This design was run with modified .lib files in place of the original ASAP7 PDK's. Gate delays, capacitances and power were changed (see the excerpt below), so these are not the results of the original ASAP7. The PDK's .lef, .gds and wire RC files are unchanged.

===== src/rtl/blink_pkg.sv =====
// Shared mode encoding and elaboration helpers for the multi-channel blink generator.
package blink_pkg;

  localparam int MODE_W = 2;

  typedef enum logic [MODE_W-1:0] {
    MODE_OFF     = 2'b00,
    MODE_TOGGLE  = 2'b01,
    MODE_PULSE   = 2'b10,
    MODE_ONESHOT = 2'b11
  } mode_e;

  function automatic int calcPresc(input int clkHz, input int tickHz);
    return clkHz / tickHz;
  endfunction

  function automatic int prescWidth(input int presc);
    return (presc > 1) ? $clog2(presc) : 1;
  endfunction

endpackage


===== src/rtl/blink_channel.sv =====
// One blink channel: tick-driven period counter, registered mode copy and out/busy logic
// for TOGGLE, PULSE and ONESHOT behaviour.
module blink_channel
  import blink_pkg::*;
#(
  parameter int CNT_W = 16
) (
  input  logic             clk,
  input  logic             rst,
  input  logic             i_tick,
  input  logic             i_clear,
  input  logic [MODE_W-1:0] i_mode,
  input  logic [CNT_W-1:0] i_period,
  input  logic             i_start,
  output logic             o_out,
  output logic             o_busy
);

  mode_e            r_mode;
  logic [CNT_W-1:0] r_cnt;
  logic             r_out;
  logic             r_busy;

  mode_e            w_mode_in;
  logic             w_mode_chg;
  logic             w_period_zero;
  logic             w_at_end;
  logic             w_run;
  logic             w_event;
  logic [CNT_W-1:0] w_cnt_nxt;
  logic             w_out_nxt;
  logic             w_busy_nxt;

  assign w_mode_in = mode_e'(i_mode);

  // A ONESHOT channel only counts while busy, so an idle channel sits quietly at zero.
  always_comb begin
    w_mode_chg    = (w_mode_in != r_mode);
    w_period_zero = (i_period == '0);
    w_at_end      = (r_cnt >= (i_period - CNT_W'(1)));
    w_run         = 1'b0;
    unique case (r_mode)
      MODE_TOGGLE,
      MODE_PULSE:   w_run = i_tick && !w_period_zero;
      MODE_ONESHOT: w_run = i_tick && !w_period_zero && r_busy;
      default:      w_run = 1'b0;
    endcase
    w_event = w_run && w_at_end;
  end

  always_comb begin
    w_cnt_nxt  = r_cnt;
    w_out_nxt  = r_out;
    w_busy_nxt = r_busy;

    if (w_run) begin
      w_cnt_nxt = w_at_end ? '0 : r_cnt + CNT_W'(1);
    end

    unique case (r_mode)
      MODE_OFF: begin
        w_cnt_nxt  = '0;
        w_out_nxt  = 1'b0;
        w_busy_nxt = 1'b0;
      end
      MODE_TOGGLE: begin
        w_busy_nxt = 1'b0;
        if (w_event) begin
          w_out_nxt = ~r_out;
        end
      end
      MODE_PULSE: begin
        w_busy_nxt = 1'b0;
        w_out_nxt  = w_event;
      end
      MODE_ONESHOT: begin
        if (r_busy) begin
          if (w_event) begin
            w_out_nxt  = 1'b0;
            w_busy_nxt = 1'b0;
          end
        end else begin
          w_cnt_nxt = '0;
          w_out_nxt = 1'b0;
          if (i_start) begin
            w_busy_nxt = 1'b1;
            w_out_nxt  = 1'b1;
          end
        end
      end
      default: begin
        w_cnt_nxt  = '0;
        w_out_nxt  = 1'b0;
        w_busy_nxt = 1'b0;
      end
    endcase

    // Clearing conditions override everything, including a start in the same cycle.
    if (w_period_zero || w_mode_chg || i_clear) begin
      w_cnt_nxt  = '0;
      w_out_nxt  = 1'b0;
      w_busy_nxt = 1'b0;
    end
  end

  always_ff @(posedge clk or negedge rst) begin
    if (!rst) begin
      r_mode <= MODE_OFF;
      r_cnt  <= '0;
      r_out  <= 1'b0;
      r_busy <= 1'b0;
    end else begin
      r_mode <= w_mode_in;
      r_cnt  <= w_cnt_nxt;
      r_out  <= w_out_nxt;
      r_busy <= w_busy_nxt;
    end
  end

  assign o_out  = r_out;
  assign o_busy = r_busy;

endmodule


===== src/rtl/multi_blink_gen.sv =====
// Multi-channel blink/tick generator: shared prescaler producing a base tick plus N_CH channels.
// Define BLINK_SYNC_EN to add the 'sync' input that phase-aligns prescaler and all channels.
module multi_blink_gen
  import blink_pkg::*;
#(
  parameter int CLK_HZ  = 50_000_000,
  parameter int TICK_HZ = 1_000,
  parameter int N_CH    = 4,
  parameter int CNT_W   = 16
) (
  input  logic                    clk,
  input  logic                    rst,
  input  logic                    en,
`ifdef BLINK_SYNC_EN
  input  logic                    sync,
`endif
  input  logic [MODE_W*N_CH-1:0]  ch_mode,
  input  logic [CNT_W*N_CH-1:0]   ch_period,
  input  logic [N_CH-1:0]         ch_start,
  output logic                    tick,
  output logic [N_CH-1:0]         out,
  output logic [N_CH-1:0]         busy
);

  localparam int PRESC   = calcPresc(CLK_HZ, TICK_HZ);
  localparam int PRESC_W = prescWidth(PRESC);
  localparam logic [PRESC_W-1:0] PRESC_LAST = PRESC_W'(PRESC - 1);

  if (PRESC < 2) begin : g_bad_presc
    $error("multi_blink_gen: CLK_HZ/TICK_HZ must be at least 2");
  end
  if (N_CH < 1 || N_CH > 16) begin : g_bad_nch
    $error("multi_blink_gen: N_CH must be in 1..16");
  end

  logic               w_sync;
  logic [PRESC_W-1:0] r_presc;

`ifdef BLINK_SYNC_EN
  assign w_sync = sync;
`else
  assign w_sync = 1'b0;
`endif

  always_ff @(posedge clk or negedge rst) begin
    if (!rst) begin
      r_presc <= '0;
    end else if (w_sync) begin
      r_presc <= '0;
    end else if (en) begin
      r_presc <= (r_presc == PRESC_LAST) ? '0 : r_presc + PRESC_W'(1);
    end
  end

  assign tick = en && !w_sync && (r_presc == PRESC_LAST);

  for (genvar gi = 0; gi < N_CH; gi++) begin : g_ch
    blink_channel #(
      .CNT_W (CNT_W)
    ) u_ch (
      .clk      (clk),
      .rst      (rst),
      .i_tick   (tick),
      .i_clear  (w_sync),
      .i_mode   (ch_mode[MODE_W*gi +: MODE_W]),
      .i_period (ch_period[CNT_W*gi +: CNT_W]),
      .i_start  (ch_start[gi]),
      .o_out    (out[gi]),
      .o_busy   (busy[gi])
    );
  end

endmodule


===== config.mk =====
export PLATFORM = asap7
export DESIGN_NAME = multi_blink_gen
export DESIGN_NICKNAME = d
export VERILOG_FILES = /design/src/rtl/blink_pkg.sv /design/src/rtl/blink_channel.sv /design/src/rtl/multi_blink_gen.sv
export SDC_FILE = /design/constraint.sdc
export NUM_CORES = 1
export LEC_CHECK = 0
export BC_NLDM_LIB_FILES = /design/modified/asap7sc7p5t_AO_RVT_FF_nldm_211120.lib /design/modified/asap7sc7p5t_INVBUF_RVT_FF_nldm_220122.lib /design/modified/asap7sc7p5t_OA_RVT_FF_nldm_211120.lib /design/modified/asap7sc7p5t_SIMPLE_RVT_FF_nldm_211120.lib /design/modified/asap7sc7p5t_SEQ_RVT_FF_nldm_220123.lib
export BUFFER_PORTS_ARGS = -buffer_cell BUFx2_ASAP7_75t_R
export CORE_MARGIN = 2
export CORE_UTILIZATION = 55
export CORNER = BC
export CTS_CLUSTER_SIZE = 12
export DETAILED_ROUTE_END_ITERATION = 8
export HOLD_SLACK_MARGIN = 10.0
export PLACE_DENSITY = 0.76
export SLEW_MARGIN = 20
export SYNTH_ARGS = -nofsm -noshare
export SYNTH_HDL_FRONTEND = slang
export SYNTH_SLANG_ARGS = --single-unit

===== constraint.sdc =====
# times in ps, capacitances in fF
create_clock -name clk -period 790 [get_ports clk]
set_clock_uncertainty 10 [all_clocks]
set_input_delay 158 -clock clk [delete_from_list [all_inputs] [get_ports clk]]
set_output_delay 158 -clock clk [all_outputs]
set_load 1 [all_outputs]

===== asap7_excerpts/config.mk =====
# From asap7/config.mk (excerpt)
# A value set with ?= is a default, which the design's own settings replace.
export DONT_USE_CELLS          = *x1p*_ASAP7* *xp*_ASAP7*
export DONT_USE_CELLS          += SDF* ICG*
export PLACE_DENSITY ?= 0.60
export MIN_ROUTING_LAYER       ?= M2
export MIN_CLK_ROUTING_LAYER   ?= M4
export MAX_ROUTING_LAYER       ?= M7

===== asap7_excerpts/tech.lef =====
# From asap7/lef/asap7_tech_1x_201209.lef (excerpt)
LAYER M1
  TYPE ROUTING ;
  DIRECTION VERTICAL ;
  PITCH 0.036 ;
  WIDTH 0.018 ;
END M1
LAYER M2
  TYPE ROUTING ;
  DIRECTION HORIZONTAL ;
  WIDTH 0.018 ;
  PITCH 0.045 0.036 ;
END M2
LAYER M3
  TYPE ROUTING ;
  DIRECTION VERTICAL ;
  PITCH 0.036 ;
  WIDTH 0.018 ;
END M3
LAYER M4
  TYPE ROUTING ;
  DIRECTION HORIZONTAL ;
  PITCH 0.048 ;
  WIDTH 0.024 ;
END M4
LAYER M5
  TYPE ROUTING ;
  DIRECTION VERTICAL ;
  PITCH 0.048 ;
  WIDTH 0.024 ;
END M5
LAYER M6
  TYPE ROUTING ;
  DIRECTION HORIZONTAL ;
  PITCH 0.064 ;
  WIDTH 0.032 ;
END M6
LAYER M7
  TYPE ROUTING ;
  DIRECTION VERTICAL ;
  PITCH 0.064 ;
  WIDTH 0.032 ;
  TYPE ROUTING ;
  DIRECTION VERTICAL ;
END M7
# From asap7/lef/asap7sc7p5t_28_R_1x_220121a.lef (excerpt)
SITE asap7sc7p5t
  CLASS CORE ;
  SIZE 0.054 BY 0.270 ;
END asap7sc7p5t

===== asap7_excerpts/setRC.tcl =====
# From asap7/setRC.tcl (excerpt)
# Resistance in kohm and capacitance in fF, per um of wire. Final timing uses extracted values instead.
set_layer_rc -layer M2 -resistance 4.62311E-02 -capacitance 1.84542E-01
set_layer_rc -layer M3 -resistance 3.63251E-02 -capacitance 1.53955E-01
set_layer_rc -layer M4 -resistance 2.03083E-02 -capacitance 1.89434E-01
set_layer_rc -layer M5 -resistance 1.93005E-02 -capacitance 1.71593E-01
set_layer_rc -layer M6 -resistance 1.18619E-02 -capacitance 1.76146E-01
set_layer_rc -layer M7 -resistance 1.25311E-02 -capacitance 1.47030E-01
set_wire_rc -signal -resistance 3.23151E-02 -capacitance 1.73323E-01
set_wire_rc -clock -resistance 5.13971E-02 -capacitance 1.44549E-01

===== asap7_excerpts/modified/cells.lib =====
/* Modified .lib (not the original ASAP7 values) */
/* Excerpt of the modified library that the flow read. Cells: for some kinds of gate, the type with
   the most instances after synthesis. It also covers part of the worst setup path after layout.
   Delay tables are given for some arcs of that path, cut to the rows and columns near its slews and
   loads. Further tables are examples, with their first few index points only. All files have the
   units and conditions of the first. Everything else is left out. */
/* /design/modified/asap7sc7p5t_AO_RVT_FF_nldm_211120.lib (modified) */
library (asap7sc7p5t_AO_RVT_FF_nldm_211120) {
  delay_model : table_lookup;
  capacitive_load_unit (1,ff);
  leakage_power_unit : "1pW";
  time_unit : "1ps";
  voltage_unit : "1V";
  nom_voltage : 0.77;
  lu_table_template (delay_template_7x7_x1) {
    variable_1 : input_net_transition;
    variable_2 : total_output_net_capacitance;
  }
  cell (AO21x1_ASAP7_75t_R) {
    area : 0.08748;
    leakage_power () {
      value : 101.699;
    }
    pin (Y) {
      direction : output;
      function : "(A1 * A2) + (B)";
      timing () {
        related_pin : "A1";
        timing_sense : positive_unate;
        timing_type : combinational;
        cell_rise (delay_template_7x7_x1) {
          index_1 ("5, 10");
          index_2 ("0.72, 1.44, 2.88");
          values ( \
            "15.751, 18.6568, 23.8614", \
            "16.8726, 19.783, 24.9807" \
          );
        }
      }
    }
    pin (A1) {
      direction : input;
      capacitance : 0.706809;
    }
    pin (A2) {
      direction : input;
      capacitance : 0.722957;
    }
    pin (B) {
      direction : input;
      capacitance : 0.723288;
    }
  }
}
/* /design/modified/asap7sc7p5t_INVBUF_RVT_FF_nldm_220122.lib (modified) */
library (asap7sc7p5t_INVBUF_RVT_FF_nldm_211120) {
  lu_table_template (delay_template_7x7_x1) {
    variable_1 : input_net_transition;
    variable_2 : total_output_net_capacitance;
  }
  cell (BUFx2_ASAP7_75t_R) {
    area : 0.0729;
    leakage_power () {
      value : 133.947;
    }
    pin (Y) {
      direction : output;
      function : "A";
      timing () {
        related_pin : "A";
        timing_sense : positive_unate;
        timing_type : combinational;
        cell_rise (delay_template_7x7_x1) {
          index_1 ("5, 10, 20");
          index_2 ("5.76, 11.52");
          values ( \
            "21.3641, 29.9777", \
            "23.0719, 31.684", \
            "26.0777, 34.6885" \
          );
        }
      }
    }
    pin (A) {
      direction : input;
      capacitance : 0.703991;
    }
  }
  cell (INVx1_ASAP7_75t_R) {
    area : 0.04374;
    leakage_power () {
      value : 60.9923;
    }
    pin (Y) {
      direction : output;
      function : "!A";
      timing () {
        related_pin : "A";
        timing_sense : negative_unate;
        timing_type : combinational;
        cell_rise (delay_template_7x7_x1) {
          index_1 ("5, 10, 20");
          index_2 ("0.72, 1.44");
          values ( \
            "7.46469, 10.303", \
            "9.58895, 12.72", \
            "12.5952, 16.7542" \
          );
        }
      }
    }
    pin (A) {
      direction : input;
      capacitance : 0.765762;
    }
  }
}
/* /design/modified/asap7sc7p5t_OA_RVT_FF_nldm_211120.lib (modified) */
library (asap7sc7p5t_OA_RVT_FF_nldm_211120) {
  lu_table_template (delay_template_7x7_x1) {
    variable_1 : input_net_transition;
    variable_2 : total_output_net_capacitance;
  }
  cell (OA21x2_ASAP7_75t_R) {
    area : 0.10206;
    leakage_power () {
      value : 224.947;
    }
    pin (Y) {
      direction : output;
      function : "(A1 * B) + (A2 * B)";
      timing () {
        related_pin : "A1";
        timing_sense : positive_unate;
        timing_type : combinational;
        cell_rise (delay_template_7x7_x1) {
          index_1 ("5, 10, 20");
          index_2 ("1.44, 2.88, 5.76");
          values ( \
            "27.2996, 31.7166, 39.2826", \
            "29.8505, 34.2685, 41.8286", \
            "34.7412, 39.1137, 46.6584" \
          );
        }
      }
    }
    pin (A1) {
      direction : input;
      capacitance : 0.729661;
    }
    pin (A2) {
      direction : input;
      capacitance : 0.765218;
    }
    pin (B) {
      direction : input;
      capacitance : 0.750859;
    }
  }
}
/* /design/modified/asap7sc7p5t_SIMPLE_RVT_FF_nldm_211120.lib (modified) */
library (asap7sc7p5t_SIMPLE_RVT_FF_nldm_250407) {
  lu_table_template (delay_template_7x7) {
    variable_1 : input_net_transition;
    variable_2 : total_output_net_capacitance;
  }
  power_lut_template (power_template_7x7) {
    variable_1 : input_transition_time;
    variable_2 : total_output_net_capacitance;
  }
  cell (AND3x1_ASAP7_75t_R) {
    area : 0.08748;
    cell_leakage_power : 109.62;
    leakage_power () {
      value : 109.62;
    }
    pin (Y) {
      direction : output;
      function : "(A * B * C)";
      internal_power () {
        related_pin : "C";
        rise_power (power_template_7x7) {
          index_1 ("5, 10");
          index_2 ("0.72, 1.44");
          values ( \
            "0.23176, 0.238054", \
            "0.224926, 0.231152" \
          );
        }
      }
    }
    pin (A) {
      direction : input;
      capacitance : 0.757854;
    }
    pin (B) {
      direction : input;
      capacitance : 0.710439;
    }
    pin (C) {
      direction : input;
      capacitance : 0.748684;
    }
  }
  cell (AND4x2_ASAP7_75t_R) {
    area : 0.11664;
    pin (Y) {
      direction : output;
      function : "(A * B * C * D)";
      timing () {
        related_pin : "C";
        timing_sense : positive_unate;
        timing_type : combinational;
        cell_fall (delay_template_7x7) {
          index_1 ("40, 80");
          index_2 ("5.76, 11.52");
          values ( \
            "40.8198, 50.6035", \
            "50.2994, 60.1983" \
          );
        }
      }
    }
    pin (A) {
      direction : input;
      capacitance : 0.761944;
    }
    pin (B) {
      direction : input;
      capacitance : 0.711825;
    }
    pin (C) {
      direction : input;
      capacitance : 0.709186;
    }
    pin (D) {
      direction : input;
      capacitance : 0.729754;
    }
  }
  cell (MAJx2_ASAP7_75t_R) {
    area : 0.13122;
    cell_leakage_power : 300.509;
    leakage_power () {
      value : 300.509;
    }
    pin (Y) {
      direction : output;
      function : "(A * B) + (A * C) + (B * C)";
      timing () {
        related_pin : "A";
        timing_sense : positive_unate;
        timing_type : combinational;
        cell_rise (delay_template_7x7) {
          index_1 ("5, 10, 20");
          index_2 ("1.44, 2.88, 5.76");
          values ( \
            "21.4346, 24.7508, 30.4239", \
            "23.2975, 26.6086, 32.2679", \
            "26.9827, 30.2839, 35.93" \
          );
        }
      }
    }
    pin (A) {
      direction : input;
      capacitance : 0.752501;
    }
    pin (B) {
      direction : input;
      capacitance : 1.4258;
    }
    pin (C) {
      direction : input;
      capacitance : 1.22785;
    }
  }
  cell (NAND2x1_ASAP7_75t_R) {
    area : 0.08748;
    cell_leakage_power : 92.0087;
    leakage_power () {
      value : 92.0087;
    }
    pin (Y) {
      direction : output;
      function : "(!A) + (!B)";
      timing () {
        related_pin : "A";
        timing_sense : negative_unate;
        timing_type : combinational;
        cell_rise (delay_template_7x7) {
          index_1 ("5, 10, 20");
          index_2 ("0.72, 1.44");
          values ( \
            "11.2447, 14.1479", \
            "13.6213, 16.5419", \
            "17.8267, 21.3018" \
          );
        }
      }
    }
    pin (A) {
      direction : input;
      capacitance : 1.40267;
    }
    pin (B) {
      direction : input;
      capacitance : 1.40471;
    }
  }
  cell (NOR2x1_ASAP7_75t_R) {
    area : 0.08748;
    cell_leakage_power : 61.9284;
    leakage_power () {
      value : 61.9284;
    }
    pin (Y) {
      direction : output;
      function : "(!A * !B)";
    }
    pin (A) {
      direction : input;
      capacitance : 1.26375;
    }
    pin (B) {
      direction : input;
      capacitance : 1.28086;
    }
  }
  cell (NOR3x2_ASAP7_75t_R) {
    area : 0.2916;
    pin (Y) {
      direction : output;
      function : "(!A * !B * !C)";
      timing () {
        related_pin : "A";
        timing_sense : negative_unate;
        timing_type : combinational;
        cell_fall (delay_template_7x7) {
          index_1 ("80, 160");
          index_2 ("2.88, 5.76, 11.52");
          values ( \
            "32.7324, 43.7398, 61.2212", \
            "43.0209, 57.1894, 80.0976" \
          );
        }
      }
    }
    pin (A) {
      direction : input;
      capacitance : 3.36455;
    }
    pin (B) {
      direction : input;
      capacitance : 3.28911;
    }
    pin (C) {
      direction : input;
      capacitance : 3.05298;
    }
  }
  cell (OR3x1_ASAP7_75t_R) {
    area : 0.08748;
    cell_leakage_power : 156.534;
    leakage_power () {
      value : 156.534;
    }
    pin (Y) {
      direction : output;
      function : "(A) + (B) + (C)";
      internal_power () {
        related_pin : "C";
        rise_power (power_template_7x7) {
          index_1 ("5, 10, 20");
          index_2 ("0.72, 1.44, 2.88");
          values ( \
            "0.252049, 0.260298, 0.267068", \
            "0.245775, 0.252334, 0.260102", \
            "0.239889, 0.245754, 0.252983" \
          );
        }
      }
    }
    pin (A) {
      direction : input;
      capacitance : 0.934784;
    }
    pin (B) {
      direction : input;
      capacitance : 0.876857;
    }
    pin (C) {
      direction : input;
      capacitance : 0.924163;
    }
  }
  cell (OR5x1_ASAP7_75t_R) {
    area : 0.11664;
    pin (Y) {
      direction : output;
      function : "(A) + (B) + (C) + (D) + (E)";
      timing () {
        related_pin : "E";
        timing_sense : positive_unate;
        timing_type : combinational;
        cell_fall (delay_template_7x7) {
          index_1 ("20, 40, 80");
          index_2 ("2.88, 5.76");
          values ( \
            "55.6028, 66.7987", \
            "58.7679, 70.0055", \
            "63.0771, 74.4748" \
          );
        }
      }
    }
    pin (A) {
      direction : input;
      capacitance : 0.811296;
    }
    pin (B) {
      direction : input;
      capacitance : 0.747144;
    }
    pin (C) {
      direction : input;
      capacitance : 0.744278;
    }
    pin (D) {
      direction : input;
      capacitance : 0.744858;
    }
    pin (E) {
      direction : input;
      capacitance : 0.803158;
    }
  }
  cell (TIEHIx1_ASAP7_75t_R) {
    area : 0.04374;
    cell_leakage_power : 1.22808;
    leakage_power () {
      value : 1.22808;
    }
    pin (H) {
      direction : output;
      function : "1";
    }
  }
  cell (XNOR2x2_ASAP7_75t_R) {
    area : 0.16038;
    cell_leakage_power : 182.151;
    leakage_power () {
      value : 182.151;
    }
    pin (Y) {
      direction : output;
      function : "(A * B) + (!A * !B)";
      timing () {
        related_pin : "B";
        timing_sense : non_unate;
        timing_type : combinational;
        cell_rise (delay_template_7x7) {
          index_1 ("20, 40");
          index_2 ("1.44, 2.88, 5.76");
          values ( \
            "40.7184, 44.5005, 51.2974", \
            "46.7333, 50.5192, 57.3196" \
          );
        }
      }
    }
    pin (A) {
      direction : input;
      capacitance : 1.21211;
    }
    pin (B) {
      direction : input;
      capacitance : 1.13606;
    }
  }
}
/* /design/modified/asap7sc7p5t_SEQ_RVT_FF_nldm_220123.lib (modified) */
library (asap7sc7p5t_SEQ_RVT_FF_nldm_220123) {
  lu_table_template (delay_template_7x7) {
    variable_1 : input_net_transition;
    variable_2 : total_output_net_capacitance;
  }
  power_lut_template (passive_power_template_7x1) {
    variable_1 : input_transition_time;
  }
  cell (DFFASRHQNx1_ASAP7_75t_R) {
    area : 0.37908;
    leakage_power () {
      value : 429.01;
    }
    pin (QN) {
      direction : output;
      function : "IQN";
      timing () {
        related_pin : "CLK";
        timing_sense : non_unate;
        timing_type : rising_edge;
        cell_rise (delay_template_7x7) {
          index_1 ("5, 10");
          index_2 ("0.72, 1.44");
          values ( \
            "55.4158, 60.7137", \
            "57.6885, 63.0015" \
          );
        }
      }
    }
    pin (CLK) {
      direction : input;
      capacitance : 0.52831;
      internal_power () {
        when : "(!D * !RESETN * !SETN * !QN)";
        rise_power (passive_power_template_7x1) {
          index_1 ("5, 10");
          values ( \
            "0.224115, 0.220872" \
          );
        }
      }
    }
    pin (D) {
      direction : input;
      capacitance : 0.6546;
    }
    pin (RESETN) {
      direction : input;
      capacitance : 0.843054;
    }
    pin (SETN) {
      direction : input;
      capacitance : 1.22268;
    }
    ff (IQN,IQNN) {
      clear : "!SETN";
      clocked_on : "CLK";
      next_state : "!D";
      preset : "!RESETN";
    }
  }
}

The following results are with the modified .lib, not the original.
Yosys cells after proc, flatten, opt, wreduce, memory -nomap -nowiden
Index checks and enable logic that the tools add are counted.
- equal/unequal tests: 25
- bitwise operators: 4
- multiplexer cells: 65
- reduce and logical (&&, ||, !) cells: 41
- order comparisons: 4
- $add $sub $neg: 9
- operators by type and width (operator ; number):
    $mux W16 ; 17
    $pmux W16 S2 ; 4
    $add A16 B1 Y16 const B ; 5
    $ge A16 B16 Y1 ; 4
    $logic_not A16 Y1 ; 4
    $sub A16 B1 Y16 const B ; 4
    $mux W1 ; 32
    $eq A16 B16 Y1 const B ; 1
    $eq A2 B2 Y1 const B ; 8
    $ne A4 B4 Y1 const B ; 4
    $pmux W1 S2 ; 8
    $pmux W1 S4 ; 4
    $logic_and A1 B1 Y1 ; 13
    $ne A3 B1 Y1 const B ; 4
    $reduce_or A3 Y1 ; 4
    $eq A2 B1 Y1 const B ; 4
    $logic_not A2 Y1 ; 4
    $ne A2 B2 Y1 ; 4
    $reduce_and A2 Y1 ; 4
    $reduce_or A2 Y1 ; 4
    $logic_not A1 Y1 ; 4
    $logic_or A1 B1 Y1 ; 4
    $not A1 Y1 ; 4
- bits of input ports: 79
- flip-flop bits (word level): 96
- logic and storage cells: 165
- output and inout bits: 9

Logic depth before layout (Yosys ltp)
- depth after elaboration: 10
- depth in mapped cells: 12
- depth with buffers taken out: 9

Hierarchy
Synthesis repeated with hierarchy kept, for this count alone.
- cells, all modules: 1007
- area total of the unflattened synthesis: 131.001 um^2
- by module, submodules not included (module ; times used ; sequential area each (um^2) ; area each (um^2) ; cells an instance):
    blink_channel (g_ch[1].u_ch ...) ; 3 ; 7.582 ; 29.904 ; 235
    blink_channel (g_ch[0].u_ch) ; 1 ; 7.582 ; 29.787 ; 235
    multi_blink_gen ; 1 ; 6.065 ; 11.504 ; 67

Worst setup path before layout
Ideal clock, no wire load.
- kind: input to register
- start point: input port ch_period[56]
- end point: register g_ch[3].u_ch.r_cnt[14]
- path buffers: 1
- arrival time: 589.1 ps
- setup slack: 168.8 ps
- stages on the path: 10
- setup time: 22.1 ps
- data required time: 757.9 ps
- path through: BUFx6f > OR4x2 > NOR3x2 > AND4x2 > OR5x2 > OR4x2 > OR5x2 > OR5x1 > XNOR2x2 > AND2x4
- word-level cells in the longest chain between the ends: 9
- elaborated cells on any way between the ends: 13
- classes of those cells: add/sub (1); order compare (1); mux (6); reduce/logical (5)
- ends and longest elaborated chain (what ; line ; text):
    start, declared ; multi_blink_gen.sv:18 ; input logic [CNT_W*N_CH-1:0] ch_period,
    parallel branches: the longest is 8 deep, another holds $sub A16 B1 Y16 ; - ;
    $mux W16 * ; blink_channel.sv:99 ; if (w_period_zero || w_mode_chg || i_clear) begin
    net g_ch[3].u_ch.w_cnt_nxt[14] ; blink_channel.sv:30 ; logic [CNT_W-1:0] w_cnt_nxt;
    end signal, assigned ; blink_channel.sv:114 ; r_cnt <= w_cnt_nxt;
    end, declared ; blink_channel.sv:20 ; logic [CNT_W-1:0] r_cnt;
Mark *: on every way through the listed nets, which the timed path passes.
A chain may end at the register's enable or synchronous reset.

Worst setup path in the final report
- start point: input port ch_period[52]
- end point: register g_ch[3].u_ch.r_cnt[14]
Same word-level chain as after synthesis.

Use of the excerpt's cells after synthesis
- instances and area (library cell ; number ; total area (um^2)):
    DFFASRHQNx1 ; 96 ; 36.392
    OR3x1 ; 92 ; 8.048
    AND3x1 ; 76 ; 6.648
    INVx1 ; 76 ; 3.324
    BUFx2 ; 56 ; 4.082
    OA21x2 ; 44 ; 4.491
    NAND2x1 ; 44 ; 3.849
    AO21x1 ; 43 ; 3.762
    XNOR2x2 ; 41 ; 6.576
    NOR2x1 ; 31 ; 2.712
    OR5x1 ; 18 ; 2.100
    MAJx2 ; 7 ; 0.919
    NOR3x2 ; 1 ; 0.292
    AND4x2 ; 1 ; 0.117
    TIEHIx1 ; 1 ; 0.044
    other types (34) ; 334 ; 40.693
    total ; 961 ; 124.047

Worst setup path after layout, arc by arc
With extracted wires. A load is pins plus wire; the timer also models wire resistance, so a delay can differ from the table's value at that load.
- kind: input to register
- input arrival: 158.0 ps
- arcs (library cell ; pins ; edges ; wire delay to the input (ps) ; slew at the input (ps) ; fanout ; output load (fF) ; arc delay (ps) ; output arrival (ps)):
    BUFx2 ; A -> Y ; rise -> rise ; 0.1 ; 0.2 ; 7 ; 6.40 ; 20.5 ; 178.6
    OR5x2 ; E -> Y ; rise -> rise ; 0.4 ; 24.9 ; 14 ; 17.80 ; 58.0 ; 236.9
    NOR3x2 ; A -> Y ; rise -> fall ; 5.5 ; 82.2 ; 6 ; 5.90 ; 44.4 ; 286.8
    AND4x2 ; C -> Y ; fall -> fall ; 0.4 ; 52.2 ; 6 ; 6.95 ; 45.2 ; 332.3
    OR5x2 ; D -> Y ; fall -> fall ; 0.6 ; 30.7 ; 5 ; 5.38 ; 67.0 ; 399.9
    OR4x2 ; D -> Y ; fall -> fall ; 0.7 ; 34.2 ; 5 ; 5.12 ; 56.5 ; 457.2
    OR5x2 ; E -> Y ; fall -> fall ; 0.8 ; 31.6 ; 6 ; 6.62 ; 69.6 ; 527.6
    OR5x1 ; E -> Y ; fall -> fall ; 1.5 ; 40.1 ; 3 ; 3.46 ; 60.8 ; 589.9
    XNOR2x2 ; B -> Y ; fall -> rise ; 0.4 ; 36.3 ; 1 ; 1.31 ; 45.3 ; 635.6
    AND2x4 ; B -> Y ; rise -> rise ; 0.1 ; 15.3 ; 1 ; 0.87 ; 21.3 ; 657.0
- arrival time: 657.1 ps
- data required time: 819.5 ps
- setup slack: 162.4 ps

The following results are with the modified .lib, not the original.
==> results.md <==
* Ranking of synthesized cells by area: DFFASRHQNx1 (29%), OR3x1 (6.5%), AND3x1 (5.4%), XNOR2x2 (5.3%), XOR2x2 (4.3%)
* Power per Cell Area at 2430 nW/µm²
* Reg2reg setup slack at slightly above 200 ps
* Share of cells above drive strength 1 at 0.355
* Skew-Pair Late Insertion Delay at about 59 ps
* R2R depth at 8
* Yosys cell types at 49
* Reg2Reg Capture Point: g_ch[3].u_ch.r_cnt[14]
* Count of final max-slew check failures at 0
* CTS tree: built
* Die area at 362 µm²
* Core Util, Final at 0.612
* Tcrit/Tclk final at 0.794
* Synthesis-to-finish area growth at 9.53%
* Finished Cell Area at about 140 µm²
* Drt drc at 0
* HP Class: reg2reg
* Core area at about 220 µm²
* Hold Vio Cnt, Final at 0
* Total CTS buffers at 9
* Antenna Cells at 0
* Setup tns final at 0 ps
* Seq cells post-synth at 96
* Post-synth top area share at 0.293
* HPWL after detailed placement at roughly 1700 µm
* Slew margin rel. at 0.335
* R2R Path Start: r_presc[0]
* Final GP Congestion at ~0.56
* Setup bufs post-CTS at 0
* Final ANT Viol Nets at 0
* Ys async rst share at 1.00
* Syn Area/Cell at 0.129 µm²
* Clock Path Buffers at 2
* Dpl cells at 1,195
* Most frequent cells after synthesis: DFFASRHQNx1 (96), OR3x1 (92), AND3x1 (76), INVx1 (76), BUFx2 (56)
* Worst Path Max Fanout at 14
* Critical Path Start Type: input port
* CP startpoint: ch_period[52]
* Final setup fails at 0
* Syn. warnings at 1
* Vias per cell at between 7 and 8
* Crit end category: register
* Least-Margin Pin Slew at roughly 210 ps
* Post-DP Area at ~130 µm²
* RSZ-0062 raised after global routing: no
* Post-cts resize count at 0
* Peak supply drop at 0.00108 V
* Max-cap violations at 0
* Worst-path clk slew at between 20 and 30 ps
* H-tree Lvls at 3
* WL final at 2220 µm
* Min-delay src: g_ch[1].u_ch.r_mode[1]
* Via count at 9,147
* Worst endpoint data arrival time at 657 ps
* DRT iter0 DRCs at 291
* Hold Crit Depth at 1
* GR Util All Layers at 0.0730
* # IOs at roughly 90
* Initial core utilization at 0.558
* Row count at 55
* First-pass GRT wire length at about 3700 µm
* Leakage power at between 100 and 150 nW
* NumNets Final at approximately 1,200
* Die height at 19.0 µm
* Status: finished clean
* Max frequency at 1590 MHz
* Top_reg_cell synth: DFFASRHQNx1
* Drt pass-1 iters at 4
* Required @ worst endpoint at 819 ps
* Hold Slack at 67.3 ps
* Hold endpoint: g_ch[1].u_ch.o_busy
* Fin cells at ~1,200
* Mapped cell area at approximately 120 µm²
* Sequential share of the synthesized area at 0.293
* Mapped Cells at between 900 and 1,000
* Clk sinks at 96
* I/O Buffers at 87
* FILL cells at 1,289
* Most common cell in the netlist: DFFASRHQNx1
* Width of the die at 19.0 µm
* WL/cell at roughly 1.8 µm
* Min cycle time layout at ~630 ps
* CTS Hold Bufs at 0
* Setup Crit Path Kind: in2reg
* Largest net degree at the start of global routing at 52
* Root Driver: BUFx4
* Area leader, netlist: DFFASRHQNx1
* Grt total ovfl at 0
* Vias in the first global route at between 8,000 and 9,000
==> cells by family (layout without fill, tap and decap cells) <==
family | after synthesis | count (layout) | share of synthesized area
AND/OR/NAND/NOR | 423 | 423 | 0.323
AO/OA/AOI/OAI | 219 | 219 | 0.213
buffers and inverters | 141 | 186 | 0.0671
flip-flops | 96 | 96 | 0.293
XOR/XNOR | 74 | 74 | 0.0957
adder cells (fa/ha/maj) | 7 | 7 | 0.00740
other | 1 | 96 | 0.000353
==> final cells by class <==
cell class | count | area, µm² | area share
Multi-Input combinational cell | 723 | 79.3 | 0.584
Sequential cell | 96 | 36.4 | 0.268
Timing Repair Buffer | 93 | 6.87 | 0.0505
Tie cell | 96 | 4.20 | 0.0309
Inverter | 77 | 3.40 | 0.0250
Tap cell | 110 | 3.21 | 0.0236
Clock inverter | 6 | 1.28 | 0.00944
Clock buffer | 10 | 1.24 | 0.00912
==> how the worst max path moves through the flow <==
stage	depth (start not counted)	to	slack (ps)
global route	10	g_ch[3].u_ch.r_cnt[14]	155
floorplan	10	g_ch[3].u_ch.r_cnt[14]	169
CTS	10	g_ch[3].u_ch.r_cnt[14]	167
global placement	10	g_ch[3].u_ch.r_cnt[14]	112
detailed placement	10	g_ch[3].u_ch.r_cnt[14]	105
finish	10	g_ch[3].u_ch.r_cnt[14]	162
==> state kept, by name, indices dropped and copies added (netlist names) <==
signal	count
g_ch.u_ch.r_mode	8
g_ch.u_ch.o_out	4
r_presc	16
g_ch.u_ch.o_busy	4
g_ch.u_ch.r_cnt	64
==> report_power, final <==
group          internal (W)  total, W  switching [W]  leakage (nW)
Sequential        0.0000856  0.000101      0.0000154          22.4
Clock             0.0000483  0.000127      0.0000788          2.63
Combinational     0.0000446  0.000102      0.0000573           106
==> worst max-delay path, stage by stage <==
cell     delay (ps)
BUFx2            21
OR5x2            58
NOR3x2           44
AND4x2           45
OR5x2            67
OR4x2            57
OR5x2            70
OR5x1            61
XNOR2x2          45
AND2x4           21
==> metrics by stage <==
step           total power, W  worst slack, ps
6_report             0.000330              162
5_1_grt              0.000342              155
4_1_cts              0.000331              167
3_5_place_dp         0.000205              105
3_3_place_gp         0.000204              112
2_1_floorplan        0.000181              169
==> cells in the final DEF, fill, tap and decap left out, types with 6 or more instances in the layout <==
cell type and n:
BUFx3 6, AND4x1 6, AO221x1 14, AO21x1 43, AND2x2 42, NOR2x1 31
NAND2x1 44, OR2x2 42, AO22x1 7, AOI21x1 6, BUFx4 9, XNOR2x2 41
OR5x1 18, OA31x2 7, DFFASRHQNx1 96, AO32x1 6, OR3x1 92, TIEHIx1 96
AND3x1 76, BUFx2 87, MAJx2 7, OR4x1 37, XOR2x2 33, OA21x2 44
OA211x2 24, OA22x2 8, INVx1 76, OAI21x1 39, NOR3x1 8, AOI211x1 6
==> metal layers <==
layer	GRT usage	wire (µm)
M4	0.0180	161
M2	0.171	901
M5	0.0230	81
M6	0	0
M7	0	0
M3	0.144	1080
Note: power is estimated with default switching activity, not from simulation.
